<file path="src/rtl/reorder_seq.sv">
`default_nettype none
// ============================================================================
// Module   : reorder_seq
// Purpose  : Collects one word from each enabled requester lane, then issues
//            the frame transposed as one bit-slice per bit index, with
//            valid/ready flow control, abort and a frame-done pulse.
// Revision : 1.0  initial release
// ============================================================================
module reorder_seq #(
    parameter int NUM_SW_INST = 5,
    parameter int W_WIDTH     = 32,
    localparam int IW         = (W_WIDTH > 1) ? $clog2(W_WIDTH) : 1
) (
    input  logic                           clk,
    input  logic                           rst_n,
    input  logic [NUM_SW_INST-1:0]         cfg_lane_en,
    input  logic                           abort,
    input  logic [NUM_SW_INST-1:0]         req_valid,
    input  logic [W_WIDTH*NUM_SW_INST-1:0] req_data,
    output logic [NUM_SW_INST-1:0]         req_ready,
    output logic                           slice_valid,
    input  logic                           slice_ready,
    output logic [NUM_SW_INST-1:0]         slice_data,
    output logic [IW-1:0]                  slice_idx,
    output logic                           slice_last,
    output logic [W_WIDTH*NUM_SW_INST-1:0] frame_data,
    output logic                           frame_done
);

    localparam logic [IW-1:0] c_last_idx = IW'(W_WIDTH - 1);

    typedef enum logic [0:0] {
        ST_COLLECT = 1'b0,
        ST_ISSUE   = 1'b1
    } state_t;

    state_t                   r_state;
    state_t                   w_state_nxt;
    logic [NUM_SW_INST-1:0]   r_captured;
    logic [NUM_SW_INST-1:0]   r_lane_en_q;
    logic [W_WIDTH-1:0]       r_words [NUM_SW_INST];
    logic [IW-1:0]            r_slice_idx;
    logic                     r_frame_done;

    logic [NUM_SW_INST-1:0]   w_ready;
    logic [NUM_SW_INST-1:0]   w_hs;
    logic                     w_frame_full;
    logic                     w_issue;
    logic                     w_slice_acc;
    logic                     w_slice_last;

    // Next-state and handshake decode; abort suppresses every handshake.
    always_comb begin
        w_state_nxt  = r_state;
        w_ready      = '0;
        w_hs         = '0;
        w_frame_full = 1'b0;
        w_slice_acc  = 1'b0;
        w_issue      = (r_state == ST_ISSUE);
        w_slice_last = w_issue && (r_slice_idx == c_last_idx);
        case (r_state)
            ST_COLLECT: begin
                w_ready      = r_lane_en_q & ~r_captured;
                w_hs         = req_valid & w_ready & {NUM_SW_INST{~abort}};
                // Disabled lanes count as already captured.
                w_frame_full = (&(r_captured | w_hs | ~r_lane_en_q)) && (|r_lane_en_q);
                if (!abort && w_frame_full) begin
                    w_state_nxt = ST_ISSUE;
                end
            end
            ST_ISSUE: begin
                w_slice_acc = slice_ready && !abort;
                if (abort || (w_slice_acc && w_slice_last)) begin
                    w_state_nxt = ST_COLLECT;
                end
            end
            default: w_state_nxt = ST_COLLECT;
        endcase
    end

    // State register.
    always_ff @(posedge clk) begin
        if (!rst_n) begin
            r_state <= ST_COLLECT;
        end else begin
            r_state <= w_state_nxt;
        end
    end

    // Capture flags, lane-enable snapshot, slice index and done pulse.
    always_ff @(posedge clk) begin
        if (!rst_n) begin
            r_captured   <= '0;
            r_lane_en_q  <= '0;
            r_slice_idx  <= '0;
            r_frame_done <= 1'b0;
        end else begin
            r_frame_done <= w_slice_acc && w_slice_last;
            // The enable snapshot follows config only while no lane of the
            // current frame has been taken, so a frame never changes shape.
            if ((r_state == ST_COLLECT) && (r_captured == '0) && (w_hs == '0)) begin
                r_lane_en_q <= cfg_lane_en;
            end
            if (abort) begin
                r_captured  <= '0;
                r_slice_idx <= '0;
            end else if (r_state == ST_COLLECT) begin
                r_captured  <= r_captured | w_hs;
                r_slice_idx <= '0;
            end else if (w_slice_acc) begin
                if (w_slice_last) begin
                    r_captured  <= '0;
                    r_slice_idx <= '0;
                end else begin
                    r_slice_idx <= r_slice_idx + IW'(1);
                end
            end
        end
    end

    // Word storage for each lane that completes a handshake.
    always_ff @(posedge clk) begin
        if (!rst_n) begin
            for (int i = 0; i < NUM_SW_INST; i++) begin
                r_words[i] <= '0;
            end
        end else begin
            for (int i = 0; i < NUM_SW_INST; i++) begin
                if (w_hs[i]) begin
                    r_words[i] <= req_data[i*W_WIDTH +: W_WIDTH];
                end
            end
        end
    end

    // Transposed views; disabled lanes read as zero, everything zero outside ISSUE.
    generate
        for (genvar gi = 0; gi < NUM_SW_INST; gi++) begin : g_lane
            assign slice_data[gi] = w_issue & r_lane_en_q[gi] & r_words[gi][r_slice_idx];
            for (genvar gj = 0; gj < W_WIDTH; gj++) begin : g_bit
                assign frame_data[NUM_SW_INST*gj + gi] = w_issue & r_lane_en_q[gi] & r_words[gi][gj];
            end
        end
    endgenerate

    assign req_ready   = w_ready;
    assign slice_valid = w_issue;
    assign slice_idx   = r_slice_idx;
    assign slice_last  = w_slice_last;
    assign frame_done  = r_frame_done;

endmodule
`default_nettype wire

</file>
<file path="config.mk">
export PLATFORM = asap7
export DESIGN_NAME = reorder_seq
export DESIGN_NICKNAME = d
export VERILOG_FILES = /design/src/rtl/reorder_seq.sv
export SDC_FILE = /design/constraint.sdc
export NUM_CORES = 1
export LEC_CHECK = 0
export BUFFER_PORTS_ARGS = -buffer_cell BUFx2_ASAP7_75t_R
export CAP_MARGIN = 20
export CORE_MARGIN = 2
export CORE_UTILIZATION = 31
export CORNER = BC
export DETAILED_ROUTE_END_ITERATION = 8
export GPL_ROUTABILITY_DRIVEN = 0
export REMOVE_ABC_BUFFERS = 1
export SLEW_MARGIN = 20
export SYNTH_ARGS = -nofsm -noshare
export SYNTH_HDL_FRONTEND = slang
export SYNTH_SLANG_ARGS = --single-unit
</file>
<file path="constraint.sdc">
# times in ps, capacitances in fF
create_clock -name clk -period 250 [get_ports clk]
set_clock_uncertainty 5 [all_clocks]
set_input_delay 37.5 -clock clk [delete_from_list [all_inputs] [get_ports clk]]
set_output_delay 37.5 -clock clk [all_outputs]
set_load 2 [all_outputs]
</file>
<file path="asap7_excerpts/config.mk">
# From asap7/config.mk (excerpt)
# The design's config.mk overrides what is set with ?=.
export DONT_USE_CELLS          = *x1p*_ASAP7* *xp*_ASAP7*
export DONT_USE_CELLS          += SDF* ICG*
export PLACE_DENSITY ?= 0.60
export MIN_ROUTING_LAYER       ?= M2
export MIN_CLK_ROUTING_LAYER   ?= M4
export MAX_ROUTING_LAYER       ?= M7
</file>
<file path="asap7_excerpts/tech.lef">
# From asap7/lef/asap7_tech_1x_201209.lef (excerpt)
LAYER M1
  TYPE ROUTING ;
  DIRECTION VERTICAL ;
  PITCH 0.036 ;
  WIDTH 0.018 ;
END M1
LAYER M2
  TYPE ROUTING ;
  DIRECTION HORIZONTAL ;
  WIDTH 0.018 ;
  PITCH 0.045 0.036 ;
END M2
LAYER M3
  TYPE ROUTING ;
  DIRECTION VERTICAL ;
  PITCH 0.036 ;
  WIDTH 0.018 ;
END M3
LAYER M4
  TYPE ROUTING ;
  DIRECTION HORIZONTAL ;
  PITCH 0.048 ;
  WIDTH 0.024 ;
END M4
LAYER M5
  TYPE ROUTING ;
  DIRECTION VERTICAL ;
  PITCH 0.048 ;
  WIDTH 0.024 ;
END M5
LAYER M6
  TYPE ROUTING ;
  DIRECTION HORIZONTAL ;
  PITCH 0.064 ;
  WIDTH 0.032 ;
END M6
LAYER M7
  TYPE ROUTING ;
  DIRECTION VERTICAL ;
  PITCH 0.064 ;
  WIDTH 0.032 ;
  TYPE ROUTING ;
  DIRECTION VERTICAL ;
END M7
# From asap7/lef/asap7sc7p5t_28_R_1x_220121a.lef (excerpt)
SITE asap7sc7p5t
  CLASS CORE ;
  SIZE 0.054 BY 0.270 ;
END asap7sc7p5t
</file>
<file path="asap7_excerpts/setRC.tcl">
# From asap7/setRC.tcl (excerpt)
# Resistance in kohm and capacitance in fF, per um of wire. Final timing uses extracted values instead.
set_layer_rc -layer M2 -resistance 4.62311E-02 -capacitance 1.84542E-01
set_layer_rc -layer M3 -resistance 3.63251E-02 -capacitance 1.53955E-01
set_layer_rc -layer M4 -resistance 2.03083E-02 -capacitance 1.89434E-01
set_layer_rc -layer M5 -resistance 1.93005E-02 -capacitance 1.71593E-01
set_layer_rc -layer M6 -resistance 1.18619E-02 -capacitance 1.76146E-01
set_layer_rc -layer M7 -resistance 1.25311E-02 -capacitance 1.47030E-01
set_wire_rc -signal -resistance 3.23151E-02 -capacitance 1.73323E-01
set_wire_rc -clock -resistance 5.13971E-02 -capacitance 1.44549E-01
</file>
<file path="asap7_excerpts/cells.lib">
/* Excerpt of the cell library that the flow read, with its values unchanged. It holds, for a
   selection of cell families, the type with the most total area after synthesis of the first run.
   Some cells of the worst setup path after synthesis of the first run are included. Some of that
   path's arcs have their delay table, with only the index points near the path's slews and loads.
   Of an arc's conditions, only those that set its delay on the path are kept. All files have the
   units and conditions of the first. Everything else is left out. */
/* asap7/lib/NLDM/asap7sc7p5t_AO_RVT_FF_nldm_211120.lib.gz */
library (asap7sc7p5t_AO_RVT_FF_nldm_211120) {
  delay_model : table_lookup;
  capacitive_load_unit (1,ff);
  leakage_power_unit : "1pW";
  time_unit : "1ps";
  voltage_unit : "1V";
  nom_temperature : 0;
  nom_voltage : 0.77;
  operating_conditions (PVT_0P77V_0C) {
    process : 1;
    temperature : 0;
    voltage : 0.77;
  }
  lu_table_template (delay_template_7x7_x1) {
    variable_1 : input_net_transition;
    variable_2 : total_output_net_capacitance;
  }
  cell (AO21x1_ASAP7_75t_R) {
    area : 0.08748;
    pin (Y) {
      direction : output;
      function : "(A1 * A2) + (B)";
      max_capacitance : 46.08;
      timing () {
        related_pin : "A1";
        timing_sense : positive_unate;
        timing_type : combinational;
        cell_fall (delay_template_7x7_x1) {
          index_1 ("5, 10");
          index_2 ("0.72, 1.44");
          values ( \
            "14.2571, 16.4411", \
            "15.7496, 17.9323" \
          );
        }
      }
    }
    pin (A1) {
      direction : input;
      capacitance : 0.620008;
    }
    pin (A2) {
      direction : input;
      capacitance : 0.634173;
    }
    pin (B) {
      direction : input;
      capacitance : 0.634463;
    }
  }
}
/* asap7/lib/NLDM/asap7sc7p5t_INVBUF_RVT_FF_nldm_220122.lib.gz */
library (asap7sc7p5t_INVBUF_RVT_FF_nldm_211120) {
  lu_table_template (delay_template_7x7_x1) {
    variable_1 : input_net_transition;
    variable_2 : total_output_net_capacitance;
  }
  cell (BUFx2_ASAP7_75t_R) {
    area : 0.0729;
    pin (Y) {
      direction : output;
      function : "A";
      max_capacitance : 92.16;
      timing () {
        related_pin : "A";
        timing_sense : positive_unate;
        timing_type : combinational;
        cell_fall (delay_template_7x7_x1) {
          index_1 ("20, 40, 80");
          index_2 ("2.88, 5.76");
          values ( \
            "20.3794, 24.1683", \
            "25.2633, 29.1814", \
            "32.0679, 36.0939" \
          );
        }
      }
    }
    pin (A) {
      direction : input;
      capacitance : 0.577042;
    }
  }
  cell (INVx1_ASAP7_75t_R) {
    area : 0.04374;
    pin (Y) {
      direction : output;
      function : "!A";
      max_capacitance : 46.08;
      timing () {
        related_pin : "A";
        timing_sense : negative_unate;
        timing_type : combinational;
        cell_fall (delay_template_7x7_x1) {
          index_1 ("20, 40");
          index_2 ("0.72, 1.44, 2.88");
          values ( \
            "7.4414, 10.1602, 14.3589", \
            "9.35102, 13.0167, 18.6943" \
          );
        }
      }
    }
    pin (A) {
      direction : input;
      capacitance : 0.683716;
    }
  }
}
/* asap7/lib/NLDM/asap7sc7p5t_OA_RVT_FF_nldm_211120.lib.gz */
library (asap7sc7p5t_OA_RVT_FF_nldm_211120) {
  lu_table_template (delay_template_7x7_x1) {
    variable_1 : input_net_transition;
    variable_2 : total_output_net_capacitance;
  }
  cell (OA211x2_ASAP7_75t_R) {
    area : 0.11664;
    leakage_power () {
      value : 109.87;
    }
    pin (Y) {
      direction : output;
      function : "(A1 * B * C) + (A2 * B * C)";
      max_capacitance : 92.16;
      timing () {
        related_pin : "C";
        timing_sense : positive_unate;
        timing_type : combinational;
        when : "(A1 * A2 * B)";
        cell_fall (delay_template_7x7_x1) {
          index_1 ("10, 20");
          index_2 ("1.44, 2.88");
          values ( \
            "28.6706, 31.5883", \
            "31.9513, 34.8739" \
          );
        }
      }
    }
    pin (A1) {
      direction : input;
      capacitance : 0.541166;
    }
    pin (A2) {
      direction : input;
      capacitance : 0.570419;
    }
    pin (B) {
      direction : input;
      capacitance : 0.437017;
    }
    pin (C) {
      direction : input;
      capacitance : 0.447261;
    }
  }
  cell (OA33x2_ASAP7_75t_R) {
    area : 0.1458;
    pin (Y) {
      direction : output;
      function : "(A1 * B1) + (A1 * B2) + (A1 * B3) + (A2 * B1) + (A2 * B2) + (A2 * B3) + (A3 * B1) + (A3 * B2) + (A3 * B3)";
      max_capacitance : 92.16;
      timing () {
        related_pin : "A2";
        timing_sense : positive_unate;
        timing_type : combinational;
        when : "(!A1 * !A3 * B1 * B2 * B3)";
        cell_fall (delay_template_7x7_x1) {
          index_1 ("5, 10");
          index_2 ("1.44, 2.88, 5.76");
          values ( \
            "29.0203, 32.0707, 36.9155", \
            "30.1367, 33.178, 38.0247" \
          );
        }
      }
    }
    pin (A1) {
      direction : input;
      capacitance : 0.578531;
    }
    pin (A2) {
      direction : input;
      capacitance : 0.549407;
    }
    pin (A3) {
      direction : input;
      capacitance : 0.613542;
    }
    pin (B1) {
      direction : input;
      capacitance : 0.612837;
    }
    pin (B2) {
      direction : input;
      capacitance : 0.593412;
    }
    pin (B3) {
      direction : input;
      capacitance : 0.648884;
    }
  }
}
/* asap7/lib/NLDM/asap7sc7p5t_SIMPLE_RVT_FF_nldm_211120.lib.gz */
library (asap7sc7p5t_SIMPLE_RVT_FF_nldm_250407) {
  cell (NAND2x1_ASAP7_75t_R) {
    area : 0.08748;
    cell_leakage_power : 73.0228;
    leakage_power () {
      value : 73.0228;
    }
    pin (Y) {
      direction : output;
      function : "(!A) + (!B)";
      max_capacitance : 46.08;
    }
    pin (A) {
      direction : input;
      capacitance : 1.07898;
    }
    pin (B) {
      direction : input;
      capacitance : 1.08055;
    }
  }
}
/* asap7/lib/NLDM/asap7sc7p5t_SEQ_RVT_FF_nldm_220123.lib */
library (asap7sc7p5t_SEQ_RVT_FF_nldm_220123) {
  lu_table_template (delay_template_7x7) {
    variable_1 : input_net_transition;
    variable_2 : total_output_net_capacitance;
  }
  cell (DFFHQNx1_ASAP7_75t_R) {
    area : 0.2916;
    leakage_power () {
      value : 150.698;
    }
    pin (QN) {
      direction : output;
      function : "IQN";
      max_capacitance : 46.08;
      timing () {
        related_pin : "CLK";
        timing_sense : non_unate;
        timing_type : rising_edge;
        cell_rise (delay_template_7x7) {
          index_1 ("5, 10");
          index_2 ("2.88, 5.76");
          values ( \
            "42.5329, 51.6495", \
            "44.0722, 53.2093" \
          );
        }
      }
    }
    pin (CLK) {
      direction : input;
      capacitance : 0.52201;
    }
    pin (D) {
      direction : input;
      capacitance : 0.62135;
    }
    ff (IQN,IQNN) {
      clocked_on : "CLK";
      next_state : "!D";
    }
  }
}
</file>
* After elaboration in Yosys (flattened, before gate mapping)
Memory sizes are Yosys's and may differ from the RTL's.
Index checks and enable logic that the tools add are counted.
** Word-level totals
- Register bits :: 17
- Memory bits (writable) :: 160
- Logic and storage cells :: 255
- Memories :: 1
** Memories
- r_words :: depth 5, bits a word 32, read ports 5, clocked after Yosys merged registers in 0, wr ports 5, line 41 : logic [W_WIDTH-1:0] r_words [NUM_SW_INST];
** Operators by class
- Add/subtract/negate cells :: 1
- Order comparisons :: 1
- Equality and inequality tests :: 3
- Mux-type cells :: 41
- Bitwise gates (word level) :: 186
- Reduce and logical (&&, ||, !) cells :: 17
** Operator list (count)
- 1-bit AND :: 170
- 32-bit two-way mux :: 5
- 5-bit two-way mux :: 6
- 1-bit binary-select mux with 5-bit select :: 5
- 1-bit two-way mux :: 24
- 5-bit AND :: 3
- 5-bit bitwise OR :: 3
- 5-bit logical NOT :: 2
- 5-bit inverter :: 2
- 1-bit logical AND :: 8
- 5-bit by 6-bit less-than comparator with 1-bit output (second input constant) :: 1
- 5-bit by 1-bit adder with 5-bit output (second input constant) :: 1
- 5-bit == test (second input constant) :: 1
- 1-bit bitwise OR :: 5
- 5-bit AND reduction :: 1
- 5-bit OR reduction :: 1
- 2-bit by 1-bit inequality test with 1-bit output (second input constant) :: 2
- 1-bit inverter :: 3
- 3-bit OR reduction :: 1
- 1-bit case mux with 2 select lines :: 1
- 2-bit AND reduction :: 1
- 2-bit OR reduction :: 1
- 1-bit logical NOT :: 1
- 1-bit logical OR :: 1

* Longest topological paths before layout
Gate-level depths: netlist of the first run.
- Depth after elaboration :: 11
- Gate-level depth with buffers :: 8
- Mapped depth without buffers :: 5

* Worst setup path before layout of the first run
Ideal clock, no wire load.
- Kind :: flip-flop to output port
- Start point :: register r_slice_idx[1], in the netlist slice_idx[1]
- End point :: output slice_data[3]
- Arrival :: 182.0 ps
- Slack :: 25.5 ps
- Stages on the path, launching flop included :: 7
- Path buffers :: 1
- Cells stage by stage :: DFFHQNx1 -> INVx1 -> BUFx2 -> OA211x2 -> OA33x2 -> AO21x1 -> OA211x2
** On the way
- Word-level cells in the longest chain between the ends :: 3
** Ends and longest elaborated chain
- start: declaration :: line 42 : logic [IW-1:0] r_slice_idx;
- start signal: assignment :: line 115 : r_slice_idx <= r_slice_idx + IW'(1);
- 1-bit binary-select mux with 5-bit select :: line 139 : assign slice_data[gi] = w_issue & r_lane_en_q[gi] & r_words[gi][r_slice_idx];
- 1-bit two-way mux (not written as such) :: line 139
- 1-bit AND :: line 139
- end: declaration :: line 23 : output logic [NUM_SW_INST-1:0] slice_data,
Every way passes these cells. The select of a mux whose other input is x is not followed.

* Worst setup path after layout of the first run
- Start point :: register r_slice_idx[0], in the netlist slice_idx[0]
- End point :: output slice_data[3]
The elaborated chain is that of the path after synthesis.

* Use of the excerpt's cells after synthesis of the first run
** Cells by type
- DFFHQNx1 :: count 177, total area 51.613 um2
- OA211x2 :: count 212, total area 24.728 um2
- NAND2x1 :: count 193, total area 16.884 um2
- BUFx2 :: count 72, total area 5.249 um2
- AO21x1 :: count 52, total area 4.549 um2
- INVx1 :: count 72, total area 3.149 um2
- OA33x2 :: count 10, total area 1.458 um2
- other types (22) :: count 324, total area 31.347 um2
- all cells :: count 1112, total area 138.977 um2

* Cell delays on the worst setup path before layout of the first run
Ideal clock, no wire load.
** Start of the path
- Kind :: flip-flop to output port
- Clock arrival at the launching flip-flop :: 0.0 ps
** Arc by arc
- DFFHQNx1 :: arc CLK to QN, transitions rise to rise, input slew 0.0 ps, load capacitance 4.20 fF, cell delay 45.2 ps
- INVx1 :: arc A to Y, transitions rise to fall, input slew 33.3 ps, load capacitance 2.59 fF, cell delay 16.2 ps
- BUFx2 :: arc A to Y, transitions fall to fall, input slew 20.1 ps, load capacitance 4.37 fF, cell delay 22.4 ps
- OA211x2 :: arc C to Y, transitions fall to fall, input slew 14.2 ps, load capacitance 0.55 fF, cell delay 28.2 ps
- OA33x2 :: arc A2 to Y, transitions fall to fall, input slew 9.0 ps, load capacitance 0.61 fF, cell delay 28.2 ps
- AO21x1 :: arc A1 to Y, transitions fall to fall, input slew 9.8 ps, load capacitance 0.43 fF, cell delay 14.8 ps
- OA211x2 :: arc B to Y, transitions fall to fall, input slew 6.3 ps, load capacitance 2.00 fF, cell delay 27.1 ps
** At the end point
- Arrival :: 182.0 ps
- Data required time :: 207.5 ps
- Slack :: 25.5 ps

==> results of run 1 <==
==> worst max path at each step <==
stage | start | endpoint | slack (ps) | cells past startpoint
final | slice_idx[0] | slice_data[3] | -74 | 8
after global routing | slice_idx[0] | slice_data[4] | -88 | 8
after CTS | slice_idx[0] | slice_data[4] | -78 | 7
after detailed placement | slice_idx[0] | slice_data[4] | -14 | 6
after global placement | slice_idx[0] | slice_data[4] | -13 | 6
after floorplan | slice_idx[0] | slice_data[0] | -370 | 5
==> worst max-delay path: cells and delay by family (launching register included) <==
family,cells,cell delay [ps]
buffers and inverters,3,50
DFF,1,53
AOI/OAI and AO/OA,4,99
and+or+nand+nor,1,7
==> per-stage QoR <==
stage / setup TNS, ps / hold slack, ps / total power, µW
6_report: -997 / 6.99 / 4200
4_1_cts: -1451 / 1.21 / 4100
3_5_place_dp: -30.1 / 46.8 / 2600
5_1_grt: -2946 / 0.218 / 4310
2_1_floorplan: -14065 / 36.0 / 2430
3_3_place_gp: -26.7 / 47.7 / 2600
==> kinds of logic (layout without fill, tap and decap cells) <==
family / Yosys count / in the layout / share of synthesized area
AO/OA/AOI/OAI: 302 / 302 / 0.249
XOR/XNOR: 2 / 2 / 0.00231
buffers and inverters: 171 / 865 / 0.0846
flip-flops: 177 / 177 / 0.371
AND/OR/NAND/NOR: 460 / 461 / 0.292
==> cell usage after synthesis (all sizes together) <==
cell type  number
BUF            98
OR2            24
INV            73
NAND2         193
OR5             3
OA211         212
AND4            1
NOR2          163
AND5            2
OA33           10
AO22           12
AND2           48
AO21           52
OR4            10
OAI21           1
OAI22           5
DFFHQN        177
AO221          10
OR3             2
XNOR2           2
AND3           14
==> flip-flops by register name (all words and copies together), names as in the netlist <==
register / flops
r_lane_en_q: 5
r_captured: 5
slice_valid: 1
frame_done: 1
r_words: 160
slice_idx: 5
==> final cells by class <==
cell class / instances / area, µm² / area share
multi-input cells: 765 / 84.9 / 0.380
inverters: 73 / 3.21 / 0.0144
repair buffers: 760 / 72.1 / 0.323
flip-flops and latches: 177 / 51.7 / 0.231
well taps: 154 / 4.49 / 0.0201
clock inverters: 5 / 0.437 / 0.00196
clock buffers: 27 / 6.60 / 0.0296
==> cell usage in the layout (no fill, tap or decap), types with 3 or more instances in the layout <==
master,synthesis,final
OA211x2_ASAP7_75t_R,212,212
NOR2x1_ASAP7_75t_R,163,14
NOR2x2_ASAP7_75t_R,0,149
OR4x1_ASAP7_75t_R,10,8
BUFx12f_ASAP7_75t_R,3,31
AO21x1_ASAP7_75t_R,52,52
BUFx4f_ASAP7_75t_R,5,5
BUFx6f_ASAP7_75t_R,6,128
OAI22x1_ASAP7_75t_R,5,5
OA33x2_ASAP7_75t_R,10,10
AND3x1_ASAP7_75t_R,13,13
BUFx3_ASAP7_75t_R,12,84
BUFx24_ASAP7_75t_R,0,6
AO221x1_ASAP7_75t_R,10,10
DFFHQNx1_ASAP7_75t_R,177,175
AND2x2_ASAP7_75t_R,48,48
AO22x1_ASAP7_75t_R,10,10
BUFx10_ASAP7_75t_R,0,16
OR2x6_ASAP7_75t_R,1,6
OR2x2_ASAP7_75t_R,23,19
BUFx2_ASAP7_75t_R,72,513
INVx3_ASAP7_75t_R,0,3
INVx1_ASAP7_75t_R,72,72
NAND2x1_ASAP7_75t_R,193,192
==> per-layer routing <==
| metal | share of wire | up-vias | GRT usage |
|---|---|---|---|
| M1 | - | 5176 | - |
| M2 | 0.37 | 7175 | 0.203 |
| M3 | 0.46 | 870 | 0.180 |
| M4 | 0.098 | 250 | 0.0398 |
| M5 | 0.068 | 4 | 0.0470 |
| M6 | 0 | 0 | 0 |
| M7 | 0 | - | 0 |
==> what timing repair did <==
item,4_1_cts,5_1_grt
gates resized for setup,329,198
hold buffers,316,1
setup buffers,16,12
endpoints found under the setup margin,161,157
pin swaps,2,6
gates cloned,17,4
hold endpoints to repair,169,1
==> report_power, final <==
part           switching, µW  internal, µW  leakage [µW]  total (µW)
Combinational            597           766         0.135        1360
Clock                    450           774       0.00682        1220
Sequential               246          1360        0.0292        1610
Total                   1290          2900         0.171        4200
==> reports/results.tsv, run 1 <==
stage	metric	value	unit
status	status	complete, but fails checks	
status	failed_checks	setup timing	
floorplan	row_count	77	
placement	dp_hpwl	3650	µm
floorplan	boundaryPins	352	
route	drcViolationCount	0	
global_route	grt_start_max_net_pins	45	
clock_network	clkSlewWorstSetupHoldPaths	13	ps
worst_setup_path	crit_path_top_delay_cell	DFFHQNx3_ASAP7_75t_R	
power_and_ir_drop	ir_drop	7440	µV
clock_network	latest_clock_arrival_within_the_worst_skew_pair	67	ps
floorplan	fp.dieArea	634	µm²
route	drtPass1Iterations	4	
timing	post-route-period-util	1.30	
logic_synthesis	synth-seq-area-share	0.371	
floorplan	core_region_area	439	µm²
route	drt-m2-wl	1980	µm
route	m3_wirelength	2430	µm
worst_setup_path	worst-endpoint-arrival	282	ps
clock_network	cts_inserted_buffers	17	
logic_synthesis	postSynthRegisterBits	177	
power_and_ir_drop	power.density_cell_area	18800	mW/mm²
route	vias_per_cell	6.87	
worst_setup_path	setup.worst_path.class	flip-flop to output pin	
logic_synthesis	ys.warnings.count	1	
final_layout	finalCoreUtilization	0.509	
worst_setup_path	r2r_end	r_lane_en_q[1]	
hold_path	min_path_cells	5	
worst_setup_path	rr_worst_depth	6	
timing	worst_slack	-74.0	ps
final_layout	nNetsFinal	1968	
clock_network	max-clock-path-buffers	2	
timing	period_minus_slack	324	ps
logic_synthesis	synth_cells	1112	
placement	pre_cts_ws	-14.0	ps
global_route	grt_pass1_vias	12600	
global_route	gr-total-overflow	0	
final_layout	area.growth.synth_to_final	60.8	%
timing	unrepaired_setup_endpoints_after_global_routing	yes	
final_layout	antenna_cells	0	
logic_synthesis	mappedNetlistArea	139	µm²
placement	dpl_cell_area	166	µm²
route	detail_route.wirelength	5300	µm
clock_network	ctsHtreeMaxLevel	4	
clock_network	cts.root.buffer_cell	BUFx4_ASAP7_75t_R	
worst_setup_path	r2r_slack	26	ps
hold_path	min_to	r_captured[2]	
global_route	groute.usage.overall	0.0955	
logic_synthesis	synth_top_cell_by_area	DFFHQNx1_ASAP7_75t_R	
power_and_ir_drop	static-leakage-power	0.171	µW
worst_setup_path	cp.required	208	ps
job	drv_cap	0	
timing	slew-limit-headroom	0.735	
route	routed-via-count	13500	
timing	fmax	3090	MHz
global_route	grt_pass1_wl	7520	µm
logic_synthesis	synth_largest_type_area_fraction	0.371	
logic_synthesis	yosys-top-cells-area	DFFHQNx1_ASAP7_75t_R (37%), OA211x2_ASAP7_75t_R (18%), NAND2x1_ASAP7_75t_R (12%), NOR2x1_ASAP7_75t_R (10%), BUFx2_ASAP7_75t_R (3.8%)	
logic_synthesis	netlist-cell-type-count	29	
placement	place_inst	1568	
final_layout	layout.cells.non_filler	1961	
hold_path	min-delay-start	req_valid[2]	
route	count_of_nets_left_with_antenna_violations_after_detail_routing	0	
final_layout	drive_gt1_frac	0.691	
worst_setup_path	endpoint_kind	output pin	
timing	hold_violations	0	
clock_network	cts_tree	done	
logic_synthesis	post_synth.cell_area_avg	0.125	µm²
route	detail_route.wl_per_cell	2.70	µm
worst_setup_path	timing.critical_path.fanout_max	7	
worst_setup_path	startpoint_type	flip-flop	
timing	final_max_slew_viol_count	0	
worst_setup_path	reg_to_reg_startpoint	slice_valid	
worst_setup_path	timing.critical_path.slowest_cell_delay	53	ps
floorplan	die_w	25.2	µm
final_layout	final_area	223	µm²
floorplan	floorplan.initialDensity	0.317	
placement	buffer_ports.inserted	351	
route	detail_route.iter0.violations	356	
hold_path	hp-class	primary input to flip-flop	
clock_network	cts.sink_count	177	
floorplan	die_height	25.2	µm
worst_setup_path	cp_cell_sequence	BUFx6f, BUFx12f, NAND2x1, OA211x2, OA33x2, AO21x1, OA211x2, BUFx6f	
final_layout	fill_cell_instance_count_of_the_final_layout	1997	
route	dr_wl_m4	520	µm
timing	timing_worst_slew_pin_value	84.8	ps
timing	setup_viols_final	145	
Power figures use the tool's default switching activity.
==> inputs of run 2 (changes only) <==
--- a/config.mk
+++ b/config.mk
@@ -12,6 +12,8 @@
 export CORNER = BC
 export DETAILED_ROUTE_END_ITERATION = 8
 export GPL_ROUTABILITY_DRIVEN = 0
+export GPL_TIMING_DRIVEN = 0
+export RECOVER_POWER = 100
 export REMOVE_ABC_BUFFERS = 1
 export SLEW_MARGIN = 20
 export SYNTH_ARGS = -nofsm -noshare
==> run 2 against run 1 <==
Net effect: the run still ends with setup timing unresolved; register-to-register slack got worse by 44 ps; wire length rose by 8.9%; largest cell class unchanged; sequential share of layout area rose by 0.48 points; combinational power rose by 3%; worst setup slack got worse by 7.1 ps; global-route usage rose by 0.44 points; utilization fell by 0.97 points; critical path depth did not move; clock power fell by 18%; power fell by 4.5%; flip-flop and latch count did not move; sequential power barely moved.
==> reports/results.tsv, run 2 (synthesis results as in run 1) <==
stage	metric	value	unit
status	status	complete, but fails checks	
status	failed_checks	setup timing	
route	detail_route.iter0.violations	237	
global_route	grt_start_max_net_pins	68	
worst_setup_path	critical-path-top-delay-family	compound AO/OA/AOI/OAI gates	
floorplan	row_count	77	
global_route	grt_pass1_wl	7720	µm
worst_setup_path	setup.worst_path.class	flip-flop to output pin	
final_layout	layout.cells.non_filler	1972	
worst_setup_path	timing.critical_path.mode_cell	BUFx6f_ASAP7_75t_R	
clock_network	max-clock-path-buffers	2	
final_layout	drive_gt1_frac	0.668	
power_and_ir_drop	power_switching_share	0.323	
worst_setup_path	cp.required	208	ps
timing	unrepaired_setup_endpoints_after_global_routing	yes	
power_and_ir_drop	power.density_cell_area	18300	mW/mm²
hold_path	min-delay-start	req_data[53]	
route	drcViolationCount	0	
clock_network	cts_tree	done	
power_and_ir_drop	p_clk_frac	0.250	
global_route	gr-total-overflow	0	
worst_setup_path	worst-endpoint-arrival	289	ps
clock_network	cts.root.buffer_cell	BUFx4_ASAP7_75t_R	
power_and_ir_drop	power.net_switching	1290	µW
route	count_of_nets_left_with_antenna_violations_after_detail_routing	0	
timing	hold_violations	0	
placement	buffer_ports.inserted	351	
final_layout	layout_common_cells	BUFx2_ASAP7_75t_R (545), OA211x2_ASAP7_75t_R (212), NAND2x1_ASAP7_75t_R (193)	
floorplan	boundaryPins	352	
clock_network	cts.sink_count	177	
floorplan	floorplan.initialDensity	0.317	
global_route	grtUsagem4	0.0501	
global_route	grt_use_m2	0.211	
timing	post-route-period-util	1.32	
final_layout	nNetsFinal	1980	
floorplan	die_w	25.2	µm
worst_setup_path	r2r_end	r_words[0][60]	
final_layout	largest_register_ffs	160	
placement	dpl_cell_area	164	µm²
hold_path	min_to	r_words[0][53]	
global_route	grt_pass1_vias	12400	
worst_setup_path	timing.critical_path.fanout_max	21	
power_and_ir_drop	power.share.combinational	0.349	
floorplan	die_height	25.2	µm
placement	place_inst	1529	
global_route	global_route.usage.m3	0.189	
worst_setup_path	cp_cell_sequence	BUFx6f, BUFx10, CKINVDCx16, AO21x1, AO221x1, OAI22x1, OA211x2, BUFx6f	
route	routed-via-count	14100	
worst_setup_path	reg_to_reg_startpoint	slice_valid	
timing	slew-limit-headroom	0.609	
worst_setup_path	timing.critical_path.buf_inv	4	
hold_path	min_path_cells	4	
power_and_ir_drop	static-leakage-power	0.167	µW
global_route	grt.busiest_layer	M2	
route	drtPass1Iterations	6	
clock_network	clkSlewWorstSetupHoldPaths	13	ps
worst_setup_path	timing.critical_path.slowest_cell_delay	55	ps
worst_setup_path	startpoint_type	flip-flop	
floorplan	fp.dieArea	634	µm²
job	drv_cap	0	
worst_setup_path	crit_path_top_delay_cell	DFFHQNx3_ASAP7_75t_R	
clock_network	cts_inserted_buffers	17	
final_layout	area.growth.synth_to_final	57.7	%
final_layout	final_area	219	µm²
clock_network	ctsHtreeMaxLevel	4	
final_layout	layout.cells.most_common	BUFx2_ASAP7_75t_R	
power_and_ir_drop	ir_drop	6390	µV
power_and_ir_drop	seq_power_share	0.401	
floorplan	core_region_area	439	µm²
worst_setup_path	rr_worst_depth	8	
placement	dp_hpwl	3420	µm
hold_path	hp-class	primary input to flip-flop	
timing	setup_viols_final	183	
timing	period_minus_slack	331	ps
timing	fmax	3020	MHz
route	vias_per_cell	7.14	
power_and_ir_drop	design_internal_power	2710	µW
timing	worst_slack	-81.1	ps
final_layout	top_register	r_words	
route	detail_route.wl_per_cell	2.93	µm
final_layout	antenna_cells	0	
clock_network	latest_clock_arrival_within_the_worst_skew_pair	68	ps
worst_setup_path	r2r_slack	-18	ps
route	detail_route.wirelength	5770	µm
global_route	groute.usage.overall	0.0999	
timing	final_max_slew_viol_count	0	
timing	final.setup.tns	-1912	ps
timing	timing_worst_slew_pin_value	125	ps
worst_setup_path	endpoint_kind	output pin	
run 2: layout make-up:
cell class                 count  area (µm²)
clock buffer                  25        4.97
clock inverter                 6       0.467
fill                        2108         220
inverter                      73        3.66
multi-input combinational    779        84.2
sequential                   177        51.7
tap                          154        4.49
timing repair buffer         755        69.3
timing repair inverter         3       0.365
run 2: worst reg2reg max path, delay by kind of cell (launching register included):
kind / cells / stage delay (ps)
flops: 1 / 43
compound gates: 1 / 21
buf+inv: 5 / 109
simple gates: 2 / 84
run 2: what timing repair did:
item / in CTS / in global routing
resized for setup: 167 / 257
pin swaps: 6 / 8
endpoints found under the setup margin: 259 / 207
hold buffers: 316 / 11
hold endpoints to repair: 167 / 11
gates cloned: 19 / 10
setup buffers: 28 / 28
run 2: metal layers:
metal,up-vias,routed length [µm]
M1,5224,-
M5,2,359
M3,1009,2670
M7,-,0
M6,0,4
M4,272,604
M2,7580,2140
run 2: through the flow:
stage	utilization	setup slack, ps	hold slack [ps]	total power, µW
final	0.499	-81.1	5.86	4010
after global routing	0.499	-93.2	0.210	4120
after CTS	0.463	-81.2	1.76	3840
after detailed placement	0.373	-148	47.4	2590
after global placement	0.366	-583	47.3	2670
after floorplan	-	-370	36.0	2430
run 2: worst max path at each step:
| stage | from | end | slack (ps) | depth (start not counted) |
|---|---|---|---|---|
| global placement | slice_idx[0] | slice_data[1] | -583 | 6 |
| CTS | slice_idx[0] | slice_data[0] | -81 | 8 |
| floorplan | slice_idx[0] | slice_data[0] | -370 | 5 |
| finish | slice_idx[0] | slice_data[1] | -81 | 8 |
| global route | slice_idx[0] | slice_data[1] | -93 | 8 |
| detailed placement | slice_idx[1] | slice_data[1] | -148 | 6 |
run 2: power groups by stage:
| stage | clock (µW) | combinational (µW) | sequential, µW |
|---|---|---|---|
| after floorplan | 0 | 855 | 1570 |
| after global placement | 0 | 1080 | 1600 |
| after detailed placement | 0 | 1000 | 1590 |
| after CTS | 1010 | 1260 | 1570 |
| after global routing | 1050 | 1450 | 1620 |
| final | 1000 | 1400 | 1600 |
==> inputs of run 3 (changes only) <==
--- a/config.mk
+++ b/config.mk
@@ -15,6 +15,7 @@
 export GPL_TIMING_DRIVEN = 0
 export RECOVER_POWER = 100
 export REMOVE_ABC_BUFFERS = 1
+export SETUP_SLACK_MARGIN = 5.0
 export SLEW_MARGIN = 20
 export SYNTH_ARGS = -nofsm -noshare
 export SYNTH_HDL_FRONTEND = slang
==> run 3 against run 2 <==
Net effect: largest power group unchanged; the flow still finishes with violations (setup timing); non-clock buffer count increased by 3; critical path type unchanged; critical path depth unchanged; sequential share of layout area decreased by 0.73 points.
==> reports/results.tsv, run 3 (synthesis results as in run 1) <==
stage	metric	value	unit
status	status	complete, but fails checks	
status	failed_checks	setup timing	
final_layout	fill_cell_instance_count_of_the_final_layout	2057	
floorplan	boundaryPins	352	
floorplan	die_w	25.2	µm
route	routed-via-count	14200	
clock_network	ctsHtreeMaxLevel	4	
timing	slew-limit-headroom	0.665	
route	detail_route.wirelength	5860	µm
timing	worst_slack	-81.4	ps
clock_network	cts_tree	done	
clock_network	latest_clock_arrival_within_the_worst_skew_pair	68	ps
job	drv_cap	0	
floorplan	die_height	25.2	µm
timing	setup_viols_final	257	
route	vias_per_cell	7.19	
hold_path	hp-class	primary input to flip-flop	
worst_setup_path	timing.critical_path.fanout_max	6	
route	drcViolationCount	0	
timing	unrepaired_setup_endpoints_after_global_routing	yes	
worst_setup_path	endpoint_kind	output pin	
power_and_ir_drop	static-leakage-power	0.175	µW
final_layout	nNetsFinal	1983	
power_and_ir_drop	ir_drop	6650	µV
placement	dpl_cell_area	164	µm²
power_and_ir_drop	power.density_cell_area	18100	mW/mm²
route	drtPass1Iterations	4	
final_layout	final_area	226	µm²
final_layout	antenna_cells	0	
clock_network	clkSlewWorstSetupHoldPaths	14	ps
clock_network	cts_inserted_buffers	17	
timing	post-route-period-util	1.33	
worst_setup_path	cp.required	208	ps
global_route	gr-total-overflow	0	
route	detail_route.wl_per_cell	2.97	µm
timing	final.setup.tns	-1902	ps
timing	period_minus_slack	331	ps
worst_setup_path	worst-endpoint-arrival	289	ps
route	detail_route.iter0.violations	270	
power_and_ir_drop	pwr_total	4090	µW
final_layout	drive_gt1_frac	0.695	
placement	buffer_ports.inserted	351	
global_route	grt_start_max_net_pins	68	
timing	fmax	3020	MHz
final_layout	layout.cells.most_common	BUFx2_ASAP7_75t_R	
placement	pre_cts_ws	-148	ps
floorplan	core_region_area	439	µm²
final_layout	area.growth.synth_to_final	62.7	%
floorplan	fp.dieArea	634	µm²
timing	hold_violations	0	
route	count_of_nets_left_with_antenna_violations_after_detail_routing	0	
floorplan	floorplan.initialDensity	0.317	
timing	timing.hold.ws	6.35	ps
global_route	grt_pass1_wl	7990	µm
floorplan	row_count	77	
placement	dp_hpwl	3420	µm
clock_network	max-clock-path-buffers	2	
global_route	groute.usage.overall	0.104	
clock_network	cts.root.buffer_cell	BUFx4_ASAP7_75t_R	
final_layout	layout_common_cells	BUFx2_ASAP7_75t_R (514), OA211x2_ASAP7_75t_R (212), NAND2x1_ASAP7_75t_R (192)	
timing	final_max_slew_viol_count	0	
final_layout	largest_register_ffs	160	
global_route	grt_pass1_vias	12700	
clock_network	cts.sink_count	177	
worst_setup_path	setup.worst_path.class	flip-flop to output pin	
worst_setup_path	startpoint_type	flip-flop	
final_layout	top_register	r_words	
timing	timing_worst_slew_pin_value	107	ps
run 3: worst paths after layout:
path	startpoint	endpoint	slack, ps	cells after the start
setup / recovery	slice_idx[0]	slice_data[3]	-81	8
hold / removal	req_data[53]	r_words[0][53]	6	4
setup reg to reg	slice_valid	r_lane_en_q[3]	-15	8
hold reg to reg	r_captured[3]	r_captured[3]	48	2
run 3: per-layer routing:
metal / wire [µm] / up-vias / GRT usage
M5: 341 / 0 / 0.0400
M7: 0 / - / 0
M4: 626 / 276 / 0.0497
M6: 0 / 0 / 0
M2: 2110 / 7692 / 0.219
M1: - / 5230 / -
M3: 2780 / 995 / 0.199
run 3: where the power goes:
| group | leakage, µW | switching (µW) | internal (µW) | total [µW] |
|---|---|---|---|---|
| Sequential | 0.0293 | 259 | 1360 | 1620 |
| Combinational | 0.141 | 646 | 819 | 1470 |
| Clock | 0.00502 | 440 | 565 | 1010 |
run 3: stage by stage:
step                      instances   util
final                          1975  0.515
after global routing           1975  0.515
after CTS                      1945  0.475
after detailed placement       1529  0.373
after global placement         1519  0.366
after floorplan                1014      -
run 3: final cells by class:
| type | count | area, µm² | share of cell area |
|---|---|---|---|
| clock inverters | 6 | 0.467 | 0.00206 |
| repair buffers | 758 | 73.1 | 0.323 |
| repair inverters | 3 | 0.379 | 0.00168 |
| multi-input cells | 779 | 87.3 | 0.386 |
| clock buffers | 25 | 4.97 | 0.0220 |
| flip-flops and latches | 177 | 51.7 | 0.229 |
| well taps | 154 | 4.49 | 0.0199 |
| inverters | 73 | 3.66 | 0.0162 |
run 3: critical path, cell delays in order (launching register included):
cell and delay [ps]:
DFFHQNx3_ASAP7_75t_R 55, BUFx6f_ASAP7_75t_R 22, BUFx12f_ASAP7_75t_R 16, BUFx12f_ASAP7_75t_R 14
OA211x2_ASAP7_75t_R 21, OA33x2_ASAP7_75t_R 31, AO21x1_ASAP7_75t_R 16, OA211x2_ASAP7_75t_R 27
BUFx6f_ASAP7_75t_R 14
run 3: what timing repair did:
action	in CTS	in global routing
pin swaps	9	5
endpoints found under the hold margin	167	9
hold buffers	316	9
gates resized for setup	241	325
gates cloned	25	4
setup endpoints to repair	262	204
setup buffers	44	17
